[config.mk]
export PLATFORM = asap7
export DESIGN_NAME = pc_fetch
export DESIGN_NICKNAME = d
export VERILOG_FILES = /design/src/rtl/pc_fetch.sv
export SDC_FILE = /design/constraint.sdc
export NUM_CORES = 1
export LEC_CHECK = 0
export BUFFER_PORTS_ARGS = -buffer_cell BUFx2_ASAP7_75t_R
export CAP_MARGIN = 5
export CORE_MARGIN = 1.2
export CORE_UTILIZATION = 35
export CORNER = WC
export CTS_CLUSTER_DIAMETER = 30
export DETAILED_ROUTE_END_ITERATION = 8
export GPL_TIMING_DRIVEN = 0
export PLACE_DENSITY_LB_ADDON = 0.08
export SYNTH_ARGS = -nofsm -noshare
export SYNTH_HDL_FRONTEND = slang
export SYNTH_SLANG_ARGS = --single-unit
[constraint.sdc]
# times in ps, capacitances in fF
create_clock -name i_clk -period 520 [get_ports i_clk]
set_input_delay 78 -clock i_clk [delete_from_list [all_inputs] [get_ports i_clk]]
set_output_delay 78 -clock i_clk [all_outputs]
set_load 1 [all_outputs]
[src/rtl/pc_fetch.sv]
`default_nettype none
// ============================================================================
//  Module   : pc_fetch
//  Purpose  : Program counter and instruction-fetch stage of the 16-bit CPU.
//             Holds the PC, issues single-word requests to instruction memory
//             over a req/ack handshake, and presents one fetched instruction
//             at a time to decode with stall backpressure. Fetch stops after
//             the HALT word has been accepted; a redirect restarts it.
//
//  Ports    : i_clk, i_rst          clock, synchronous active-high reset
//             i_target, i_redirect  branch target and load strobe
//             i_stall               decode not ready, hold presented slot
//             o_imem_req/o_imem_addr, i_imem_ack/i_imem_data  memory handshake
//             o_instr, o_instr_pc, o_instr_valid  presented instruction slot
//             o_halted              fetch stopped on HALT_WORD
//             o_fetch_count         accepted-fetch counter (optional)
//
//  Options  : PC_FETCH_COUNT_EN - when defined, adds o_fetch_count, a
//             saturating count of accepted fetches cleared only by reset.
//
//  Revision : 1.0  initial release
// ============================================================================
module pc_fetch #(
    parameter int                 WIDTH     = 16,
    parameter logic [0:WIDTH-1]   RESET_PC  = 16'h0000,
    parameter int                 ADDR_INC  = 1,
    parameter logic [0:WIDTH-1]   HALT_WORD = 16'hFFFF
) (
    input  logic                i_clk,
    input  logic                i_rst,
    input  logic [0:WIDTH-1]    i_target,
    input  logic                i_redirect,
    input  logic                i_stall,
    output logic                o_imem_req,
    output logic [0:WIDTH-1]    o_imem_addr,
    input  logic                i_imem_ack,
    input  logic [0:WIDTH-1]    i_imem_data,
    output logic [0:WIDTH-1]    o_instr,
    output logic [0:WIDTH-1]    o_instr_pc,
    output logic                o_instr_valid,
    output logic                o_halted
`ifdef PC_FETCH_COUNT_EN
    ,
    output logic [0:WIDTH-1]    o_fetch_count
`endif
);

    localparam logic [0:WIDTH-1] c_inc = WIDTH'(ADDR_INC);

    typedef enum logic [0:0] {
        ST_FETCH  = 1'b0,
        ST_HALTED = 1'b1
    } state_t;

    state_t             r_state;
    logic [0:WIDTH-1]   r_pc;
    logic [0:WIDTH-1]   r_instr;
    logic [0:WIDTH-1]   r_instr_pc;
    logic               r_instr_valid;

    logic               w_req;
    logic               w_accept;
    logic               w_consume;

    // A request is only raised when the slot is free or is being drained this
    // cycle, so an accepted word never overwrites an unconsumed instruction.
    // Redirect suppresses the request so a stale ack cannot be captured.
    assign w_req     = !i_rst && (r_state == ST_FETCH) && !i_redirect &&
                       (!r_instr_valid || !i_stall);
    assign w_accept  = w_req && i_imem_ack;
    assign w_consume = r_instr_valid && !i_stall;

    always_ff @(posedge i_clk) begin
        if (i_rst) begin
            r_state       <= ST_FETCH;
            r_pc          <= RESET_PC;
            r_instr       <= '0;
            r_instr_pc    <= '0;
            r_instr_valid <= 1'b0;
        end else if (i_redirect) begin
            r_state       <= ST_FETCH;
            r_pc          <= i_target;
            r_instr_valid <= 1'b0;
        end else if (w_accept) begin
            r_instr       <= i_imem_data;
            r_instr_pc    <= r_pc;
            r_instr_valid <= 1'b1;
            r_pc          <= r_pc + c_inc;
            // HALT is still presented to decode; only further fetch stops.
            if (i_imem_data == HALT_WORD) begin
                r_state <= ST_HALTED;
            end
        end else if (w_consume) begin
            r_instr_valid <= 1'b0;
        end
    end

`ifdef PC_FETCH_COUNT_EN
    logic [0:WIDTH-1]   r_fetch_count;

    always_ff @(posedge i_clk) begin
        if (i_rst) begin
            r_fetch_count <= '0;
        end else if (w_accept && (r_fetch_count != '1)) begin
            r_fetch_count <= r_fetch_count + WIDTH'(1);
        end
    end

    assign o_fetch_count = r_fetch_count;
`endif

    assign o_imem_req    = w_req;
    assign o_imem_addr   = r_pc;
    assign o_instr       = r_instr;
    assign o_instr_pc    = r_instr_pc;
    assign o_instr_valid = r_instr_valid;
    assign o_halted      = (r_state == ST_HALTED);

endmodule
`default_nettype wire
==> results of run 1 <==
## worst min-delay path by stage
stage / end
2_1_floorplan: o_instr_pc[5]
3_3_place_gp: o_instr_pc[5]
3_5_place_dp: o_instr_pc[9]
4_1_cts: o_instr_pc[9]
5_1_grt: o_instr_pc[9]
6_report: o_instr_pc[9]
## synthesized netlist by cell type
library cell | instances | area share [%]
AND2x2 | 7 | 1.6
NOR3x1 | 1 | 0.43
BUFx2 | 47 | 9.2
DFFHQNx1 | 50 | 39
OA21x2 | 32 | 8.7
AO32x1 | 9 | 2.8
NOR2x1 | 10 | 2.3
AO211x2 | 1 | 0.62
INVx1 | 53 | 6.2
OAI21x1 | 1 | 0.31
AO22x1 | 4 | 1.4
AO21x1 | 6 | 1.4
AND4x1 | 6 | 1.6
INVx2 | 1 | 0.16
BUFx3 | 1 | 0.23
OA211x2 | 29 | 9.1
OR2x2 | 18 | 4.2
AND3x1 | 1 | 0.23
AND5x1 | 3 | 0.94
NAND2x1 | 14 | 3.3
OR3x1 | 4 | 0.94
OR5x1 | 4 | 1.2
AOI21x1 | 5 | 1.6
AOI211x1 | 4 | 1.9
OR4x1 | 2 | 0.55
## area by class of cell
type	count	area, um2	share of cell area [%]
multi-input combinational	161	16.90	36.23
tap	74	2.158	4.626
inverter	54	2.377	5.095
buffer	48	3.514	7.534
timing repair buffer	87	6.342	13.60
sequential	50	14.58	31.26
clock buffer	7	0.7727	1.657
## cells by family after synthesis
family                 count (synthesis)
AO/OA/AOI/OAI                         91
buffers and inverters                102
flip-flops                            50
AND/OR/NAND/NOR                       70
## sequential cells by signal (all words and copies together), names as in the netlist
name / count
o_imem_addr: 16
o_halted: 1
o_instr_valid: 1
o_instr_pc: 16
o_instr: 16
## stage by stage
stage | worst slack, ps | util, %
after global routing | 28.25 | 45.51
after floorplan | 75.83 | -
final | 36.45 | 45.51
after global placement | 44.67 | 44.75
after CTS | 38.71 | 45.51
after detailed placement | 43.74 | 44.75
## worst max-delay path, stage by stage, from the launching register on
cell and delay [ps]:
DFFHQNx1 124, OR5x1 107, OR3x1 73, OR5x1 83, NAND2x1 19, AO32x1 39
BUFx3 26
## report_power, final
group	internal [uW]	leakage, uW	switching [uW]
clock network	20.5	0.0132	27.3
logic	18.8	0.475	15.4
registers	94.9	0.134	3.46
## layer usage
| layer | wire (um) | track usage (%) | vias up |
|---|---|---|---|
| M4 | 57 | 2.139 | 61 |
| M7 | 0 | 0 | - |
| M6 | 0 | 0 | 0 |
| M5 | 54 | 3.178 | 0 |
| M3 | 414 | 13.14 | 171 |
| M2 | 386 | 14.74 | 1591 |
| M1 | - | - | 1213 |
==> summary.md, run 1 <==
| Metric | Value |
|---|---|
| Post-detail-place hpwl | `706.6 um` |
| Synthesized area per cell | `0.1194 um2` |
| Clock sink count | `50` |
| All-layer global routing usage | `6.777%` |
| Worst endpoint required time | `596 ps` |
| CTS tree | `built` |
| Post-route design area | `46.64 um2` |
| First-pass GRT wire length | `1402 um` |
| Final nets | `444` |
| Vias per inst | `6.312` |
| Post-synthesis compound-gate area fraction | `27.78%` |
| 1st-iter DRT viols | `70` |
| Syn. warnings | `1` |
| Most frequent cells in the layout | `BUFx2 (139), INVx1 (53), DFFHQNx1 (50), OA21x2 (32), OA211x2 (29)` |
| Largest net degree at the start of global routing | `15` |
| Reg-to-Reg Start | `o_imem_addr[12]` |
| Vias in the first global route | `2875` |
| Cell Rows | `37` |
| Skew final | `10.99 ps` |
| Die Wd | `12.73 um` |
| FF-to-FF setup slack | `36 ps` |
| Initial Util | `36.46%` |
| CP Capture Type | `flip-flop` |
| XOR/XNOR Fraction of Synth Area | `0%` |
| Placed cell area | `45.87 um2` |
| Largest family of logic cells by synthesized area | `compound AO/OA/AOI/OAI gates` |
| Gr ovfl total | `0` |
| TNS Setup | `0 ps` |
| Routed Antenna Nets | `0` |
| #FFs+latches synth | `50` |
| Adder-Cell Fraction of Synth Area | `0%` |
| Clock transition at path regs | `70 ps` |
| CP max FO | `6` |
| Via count | `3036` |
| Final Critical Period | `483.6 ps` |
| Share of cells above drive strength 1 | `56.51%` |
| # resized after CTS | `0` |
| CP arrival | `560 ps` |
| Crit path from | `o_imem_addr[12]` |
| Worst Setup EP | `o_imem_addr[4]` |
| Most common cell after layout, fill and taps aside | `BUFx2` |
| Post-synth net total | `350` |
| Core Box Area | `102.5 um2` |
| Ratio of final minimum period to clock period | `92.99%` |
| Simple-Gate Fraction of Synth Area | `17.44%` |
| Synth cell types | `25` |
| WL final | `912 um` |
| Die ar. | `162.1 um2` |
| Worst hold start | `i_rst` |
| Syn Inst Count | `313` |
| H-Tree Depth | `2` |
| DRC viols | `0` |
| Netlist Area Pre-Place | `37.37 um2` |
| Fill count | `597` |
| Crit path kind | `reg -> reg` |
| CTS Buf Count | `5` |
| Startpoint Class | `flip-flop` |
| Final Power | `181.0 uW` |
| Post-synthesis sequential area ratio | `39.02%` |
| PD cells | `3881 nW/um2` |
| Tightest Hold Check Type | `in -> reg` |
| Clk buf depth | `2` |
| Final setup vio count | `0` |
| RSZ-0062 raised after global routing | `false` |
| Status | `completed` |
| VDD IR max | `1.078 mV` |
| Routed len/inst | `1.896 um` |
| Max-Cap Viols | `0` |
| Root buffer cell | `BUFx2` |
| IO Pins | `88` |
| Max-slew violations | `0` |
| Hold Fails Final Rpt | `0` |
| Worst-margin pin slew | `170.3 ps` |
| Cells on Worst Hold Path | `2` |
| Worst-Skew Late Latency | `87 ps` |
| First-pass DRT Iterations | `2` |
| Post-CTS Hold Buffers | `0` |
| Slew headroom | `46.77%` |
| Area delta synth->final | `24.81%` |
| Worst r2r dst | `o_imem_addr[4]` |
| WHS | `10.11 ps` |
| Number of diodes | `0` |
| Die Y | `12.73 um` |
| Routability cong. | `0.5622` |
| Dpl cells | `474` |
| Postcts setup bufs | `0` |
| Port-buffer cells | `87` |
| Final Non-Filler Cells | `481` |
| R2R cell count | `6` |
| F_max | `2.068 GHz` |
| Static Leak | `0.6229 uW` |
No activity file was read; power rests on OpenSTA's default activity.
==> run 2, diff against run 1 <==
- BUFFER_PORTS_ARGS: -buffer_cell BUFx2_ASAP7_75t_R -> not set
- CORE_MARGIN: 1.2 -> not set
- CTS_BUF_LIST: not set -> BUFx4_ASAP7_75t_R BUFx8_ASAP7_75t_R
- DONT_BUFFER_PORTS: not set -> 1
==> summary.md, run 2 (synthesized netlist as in run 1, its figures left out) <==
| Metric | Value |
|---|---|
| Status | `completed (unchanged)` |
| Via count | `2638 (was 3036)` |
| CP arrival | `540 ps (was 560 ps)` |
| Reg-to-Reg Start | `o_imem_addr[14] (was o_imem_addr[12])` |
| Worst setup margin | `46.44 ps (was 36.45 ps)` |
| Port-buffer cells | `0 (was 87)` |
| Max-slew violations | `0 (unchanged)` |
| First-pass GRT wire length | `1353 um (was 1402 um)` |
| Final Critical Period | `473.6 ps (was 483.6 ps)` |
| FF-to-FF setup slack | `46 ps (was 36 ps)` |
| Wl on M2 | `374 um (was 386 um)` |
| CP Capture Type | `flip-flop (unchanged)` |
| PD cells | `4245 nW/um2 (was 3881 nW/um2)` |
| Cell Rows | `37 (unchanged)` |
| Worst r2r dst | `o_imem_addr[4] (unchanged)` |
| Area delta synth->final | `7.997% (was 24.81%)` |
| Routability cong. | `0.5586 (was 0.5622)` |
| Max-Cap Viols | `0 (unchanged)` |
| Most common cell after layout, fill and taps aside | `INVx1 (was BUFx2)` |
| Cells on Worst Hold Path | `2 (unchanged)` |
| Final nets | `358 (was 444)` |
| Fill count | `565 (was 597)` |
| Core Box Area | `102.5 um2 (unchanged)` |
| H-Tree Depth | `2 (unchanged)` |
| Largest net degree at the start of global routing | `15 (unchanged)` |
| WL final | `904 um (was 912 um)` |
| Number of diodes | `0 (unchanged)` |
| Die ar. | `152.1 um2 (was 162.1 um2)` |
| Worst hold start | `i_rst (unchanged)` |
| All-layer global routing usage | `7.273% (was 6.777%)` |
| WHS | `5.551 ps (was 10.11 ps)` |
| IO Pins | `88 (unchanged)` |
| Startpoint Class | `flip-flop (unchanged)` |
| Routed Antenna Nets | `0 (unchanged)` |
| F_max | `2.112 GHz (was 2.068 GHz)` |
| Final cell utilization of the core | `39.37% (was 45.51%)` |
| WHS Endpoint | `o_halted (was o_instr_pc[9])` |
| DR WL M3 | `375 um (was 414 um)` |
| Die Wd | `12.33 um (was 12.73 um)` |
| CTS tree | `built (unchanged)` |
| Register area | `14.58 um2 (unchanged)` |
| Post-detail-place hpwl | `683.3 um (was 706.6 um)` |
| Initial Util | `36.46% (unchanged)` |
| Postcts setup bufs | `0 (unchanged)` |
| DRC viols | `0 (unchanged)` |
| Worst endpoint required time | `587 ps (was 596 ps)` |
| RSZ-0062 raised after global routing | `false (unchanged)` |
| Static Leak | `0.4991 uW (was 0.6229 uW)` |
| M4 wire length | `83 um (was 57 um)` |
| First-pass DRT Iterations | `4 (was 2)` |
| Worst-Skew Late Latency | `85 ps (was 87 ps)` |
| CTS Buf Count | `5 (unchanged)` |
| Skew final | `7.290 ps (was 10.99 ps)` |
| Final setup vio count | `0 (unchanged)` |
| Clock transition at path regs | `43 ps (was 70 ps)` |
| Crit path kind | `reg -> reg (unchanged)` |
| DP Worst Slack | `46.67 ps (was 43.74 ps)` |
| Clock sink count | `50 (unchanged)` |
| Hold Fails Final Rpt | `0 (unchanged)` |
| Root buffer cell | `BUFx4 (was BUFx2)` |
| VDD IR max | `1.398 mV (was 1.078 mV)` |
| Die Y | `12.33 um (was 12.73 um)` |
| R2R cell count | `6 (unchanged)` |
| 1st-iter DRT viols | `26 (was 70)` |
| Routed len/inst | `2.289 um (was 1.896 um)` |
| Tightest Hold Check Type | `in -> reg (unchanged)` |
| Vias in the first global route | `2528 (was 2875)` |
| Gr ovfl total | `0 (unchanged)` |
| TNS Setup | `0 ps (unchanged)` |
| Slew headroom | `44.90% (was 46.77%)` |
| Worst-margin pin slew | `176.3 ps (was 170.3 ps)` |
| Vias per inst | `6.678 (was 6.312)` |
| Clk buf depth | `2 (unchanged)` |
| Share of cells above drive strength 1 | `44.86% (was 56.51%)` |
| Ratio of final minimum period to clock period | `91.07% (was 92.99%)` |
| Most frequent cells in the layout | `INVx1 (53), DFFHQNx1 (50), BUFx2 (48), OA21x2 (32), OA211x2 (29) (was BUFx2 (139), INVx1 (53), DFFHQNx1 (50), OA21x2 (32), OA211x2 (29))` |
| CP max FO | `6 (unchanged)` |
| Area occupied by multi-input gates | `16.90 um2 (unchanged)` |
-- run 2: cell count changes in the layout (fill, tap and decap cells not counted) --
cell / change
BUFx2: -91
BUFx10: -2
BUFx8: +1
BUFx4: +5
INVx3: +1
-- run 2: report_power, final --
group	switching [uW]	internal, uW	total (uW)
logic	12.8	12.6	25.7
clock network	27.7	19.4	47.1
registers	3.45	94.8	98.4
total	44.0	127	171
-- run 2: critical path, stage by stage, from the launching register on --
cell,delay (ps)
DFFHQNx1,116
OR5x1,101
OR3x1,72
OR5x1,81
NAND2x1,19
AO32x1,39
BUFx3,26
-- run 2: area by class of cell --
class,count,share of cell area [%]
flip-flops and latches,50,36.13
well taps,74,5.347
clock inverters,1,0.1806
repair buffers,1,0.1806
clock buffers,6,1.698
multi-input cells,161,41.87
inverters,54,5.889
plain buffers,48,8.707
-- run 2: worst max path at each step --
stage	start	end	slack (ps)
finish	o_imem_addr[14]	o_imem_addr[4]	46
global route	o_imem_addr[14]	o_imem_addr[4]	30
CTS	o_imem_addr[14]	o_imem_addr[4]	45
detailed placement	o_imem_addr[12]	o_imem_addr[4]	47
global placement	o_imem_addr[12]	o_imem_addr[4]	46
floorplan	o_imem_addr[14]	o_imem_addr[4]	76
-- run 2: layer usage --
metal  global-route usage, %  part of all wire (%)  up-vias
M1                         -                     -     1041
M2                     16.12                    41     1395
M3                     13.10                    41      142
M4                     3.438                   9.2       60
M5                     3.308                   7.7        0
M6                         0                     0        0
M7                         0                     0        -
-- run 2: through the flow --
stage | std cells | total power, uW | cell area [um2]
6_report | 395 | 171.3 | 40.36
5_1_grt | 395 | 177.6 | 40.36
4_1_cts | 395 | 173.4 | 40.36
3_5_place_dp | 387 | 128.0 | 39.53
3_3_place_gp | 387 | 127.9 | 39.53
2_1_floorplan | 313 | 124.1 | 37.37
-- run 2: repair_timing --
item / CTS / global route
endpoints found under the hold margin: 3 / 0
resized for setup: 0 / 0
hold buffers: 1 / 0
==> run 3, diff against run 2 <==
- CORE_UTILIZATION: 35 -> 60
- SKIP_LAST_GASP: not set -> 1
==> summary.md, run 3 (synthesized netlist as in run 1, its figures left out) <==
| Metric | Value |
|---|---|
| Cell internal pwr | `127.1 uW (was 126.8 uW)` |
| First-pass GRT wire length | `1155 um (was 1353 um)` |
| Cells along the critical path | `OR5x1 > OR3x1 > OR5x1 > NAND2x1 > AO32x1 > BUFx3 (unchanged)` |
| Max-Cap Viols | `0 (unchanged)` |
| Final cell utilization of the core | `67.34% (was 39.37%)` |
| First-pass DRT Iterations | `3 (was 4)` |
| Static Leak | `0.4991 uW (unchanged)` |
| Status | `completed (unchanged)` |
| Worst r2r dst | `o_imem_addr[4] (unchanged)` |
| Die Wd | `9.891 um (was 12.33 um)` |
| Routability cong. | `0.5500 (was 0.5586)` |
| Cells on Worst Hold Path | `2 (unchanged)` |
| Vias in the first global route | `2466 (was 2528)` |
| Net Sw Power | `42.97 uW (was 44.00 uW)` |
| Clk buf depth | `2 (unchanged)` |
| Max-slew violations | `0 (unchanged)` |
| Tightest Hold Check Type | `in -> reg (unchanged)` |
| VDD IR max | `1.395 mV (was 1.398 mV)` |
| Vias per inst | `7.190 (was 6.678)` |
| Most frequent cells in the layout | `INVx1 (53), DFFHQNx1 (50), BUFx2 (48), OA21x2 (32), OA211x2 (29) (unchanged)` |
| CP max FO | `6 (unchanged)` |
| Final Power | `170.5 uW (was 171.3 uW)` |
| Worst hold start | `i_rst (unchanged)` |
| Dpl cells | `369 (was 387)` |
| Initial Util | `63.13% (was 36.46%)` |
| Ratio of final minimum period to clock period | `92.07% (was 91.07%)` |
| All-layer global routing usage | `9.221% (was 7.273%)` |
| RSZ-0062 raised after global routing | `false (unchanged)` |
| Routed len/inst | `2.032 um (was 2.289 um)` |
| PD cells | `4278 nW/um2 (was 4245 nW/um2)` |
| Core Box Area | `59.19 um2 (was 102.5 um2)` |
| WHS Endpoint | `o_halted (unchanged)` |
| Most repeated library cell on the critical path | `OR5x1 (unchanged)` |
| Area delta synth->final | `6.671% (was 7.997%)` |
| Largest net degree at the start of global routing | `15 (unchanged)` |
| Crit path kind | `reg -> reg (unchanged)` |
| Worst-margin pin slew | `169.8 ps (was 176.3 ps)` |
| Hold Fails Final Rpt | `0 (unchanged)` |
| FF-to-FF setup slack | `41 ps (was 46 ps)` |
| Post-detail-place hpwl | `590.6 um (was 683.3 um)` |
| CP arrival | `544 ps (was 540 ps)` |
| Final nets | `358 (unchanged)` |
| Final setup vio count | `0 (unchanged)` |
| Slew headroom | `46.95% (was 44.90%)` |
| IO Pins | `88 (unchanged)` |
| Cell Rows | `28 (was 37)` |
| Most common cell after layout, fill and taps aside | `INVx1 (unchanged)` |
| R2R cell count | `6 (unchanged)` |
| Routed Antenna Nets | `0 (unchanged)` |
| Clock transition at path regs | `41 ps (was 43 ps)` |
| Net Sw Frac | `25.20% (was 25.68%)` |
| DRC viols | `0 (unchanged)` |
| Via count | `2718 (was 2638)` |
| Die Y | `9.891 um (was 12.33 um)` |
| Clock sink count | `50 (unchanged)` |
| Worst-Skew Late Latency | `83 ps (was 85 ps)` |
| Sequential power share | `57.7% (was 57.5%)` |
| Final Critical Period | `478.7 ps (was 473.6 ps)` |
| Worst endpoint required time | `585 ps (was 587 ps)` |
| CP Capture Type | `flip-flop (unchanged)` |
| Placed cell area | `39.00 um2 (was 39.53 um2)` |
| Slowest CP cell | `DFFHQNx1 (unchanged)` |
| Share of cells above drive strength 1 | `45.03% (was 44.86%)` |
| Reg-to-Reg Start | `o_imem_addr[14] (unchanged)` |
| Skew final | `6.426 ps (was 7.290 ps)` |
| TNS Setup | `0 ps (unchanged)` |
| Combinational power share | `14.9% (was 15.0%)` |
| CTS Buf Count | `5 (unchanged)` |
| Clock Power Share | `27.3% (was 27.5%)` |
| Post-route design area | `39.86 um2 (was 40.36 um2)` |
| Die ar. | `97.83 um2 (was 152.1 um2)` |
| WL final | `768 um (was 904 um)` |
| Gr ovfl total | `0 (unchanged)` |
| 1st-iter DRT viols | `59 (was 26)` |
| Startpoint Class | `flip-flop (unchanged)` |
| Biggest cell delay along the critical path | `117 ps (was 116 ps)` |
| Port-buffer cells | `0 (unchanged)` |
| CTS tree | `built (unchanged)` |
| Number of diodes | `0 (unchanged)` |
| Final Non-Filler Cells | `378 (was 395)` |
| H-Tree Depth | `2 (unchanged)` |
| F_max | `2.089 GHz (was 2.112 GHz)` |
| Root buffer cell | `BUFx4 (unchanged)` |
-- run 3: cell types whose count changed in the layout (fill, tap and decap cells not counted) --
cell | before | now
BUFx4 | 5 | 7
BUFx8 | 1 | 0
-- run 3: metrics by stage --
step	hold WS [ps]	setup WS (ps)
5_1_grt	3.982	32.57
2_1_floorplan	71.00	75.83
6_report	6.378	41.26
3_5_place_dp	71.93	51.62
3_3_place_gp	72.46	51.41
4_1_cts	5.041	45.82
-- run 3: worst max-delay path by stage --
| stage | start | endpoint | slack, ps |
|---|---|---|---|
| after floorplan | o_imem_addr[14] | o_imem_addr[4] | 76 |
| after global placement | o_imem_addr[12] | o_imem_addr[4] | 51 |
| after detailed placement | o_imem_addr[12] | o_imem_addr[4] | 52 |
| after CTS | o_imem_addr[14] | o_imem_addr[4] | 46 |
| after global routing | o_imem_addr[14] | o_imem_addr[4] | 33 |
| final | o_imem_addr[14] | o_imem_addr[4] | 41 |
-- run 3: power groups by stage --
stage	Sequential [uW]	Clock (uW)	Combinational, uW
2_1_floorplan	102	0	22.6
3_3_place_gp	102	0	25.1
3_5_place_dp	102	0	25.3
4_1_cts	98.4	47.2	25.6
5_1_grt	98.7	49.2	26.8
6_report	98.4	46.6	25.5
-- run 3: final cells by class --
class	instances	area, um2
plain buffers	48	3.514
clock buffers	7	0.7144
clock inverters	1	0.07290
fillers	349	19.33
inverters	54	2.377
multi-input cells	161	16.90
flip-flops and latches	50	14.58
well taps	56	1.633
repair buffers	1	0.07290
-- run 3: critical path: cells and delay by family (launching register included) --
| kind | cells | cell delay, ps |
|---|---|---|
| compound gates | 1 | 38 |
| buf+inv | 1 | 25 |
| flops | 1 | 117 |
| simple gates | 4 | 280 |
-- run 3: repair_timing --
item,4_1_cts,5_1_grt
setup buffers,0,0
hold endpoints to repair,3,0
resized for setup,0,0
hold buffers,1,0
-- run 3: layer usage --
layer / track usage [%] / wire length (um) / up-vias
M6: 0 / 0 / 0
M1: - / - / 1042
M3: 16.54 / 317 / 213
M4: 4.051 / 93 / 62
M5: 4.393 / 66 / 0
M2: 20.53 / 290 / 1401
M7: 0 / 0 / -
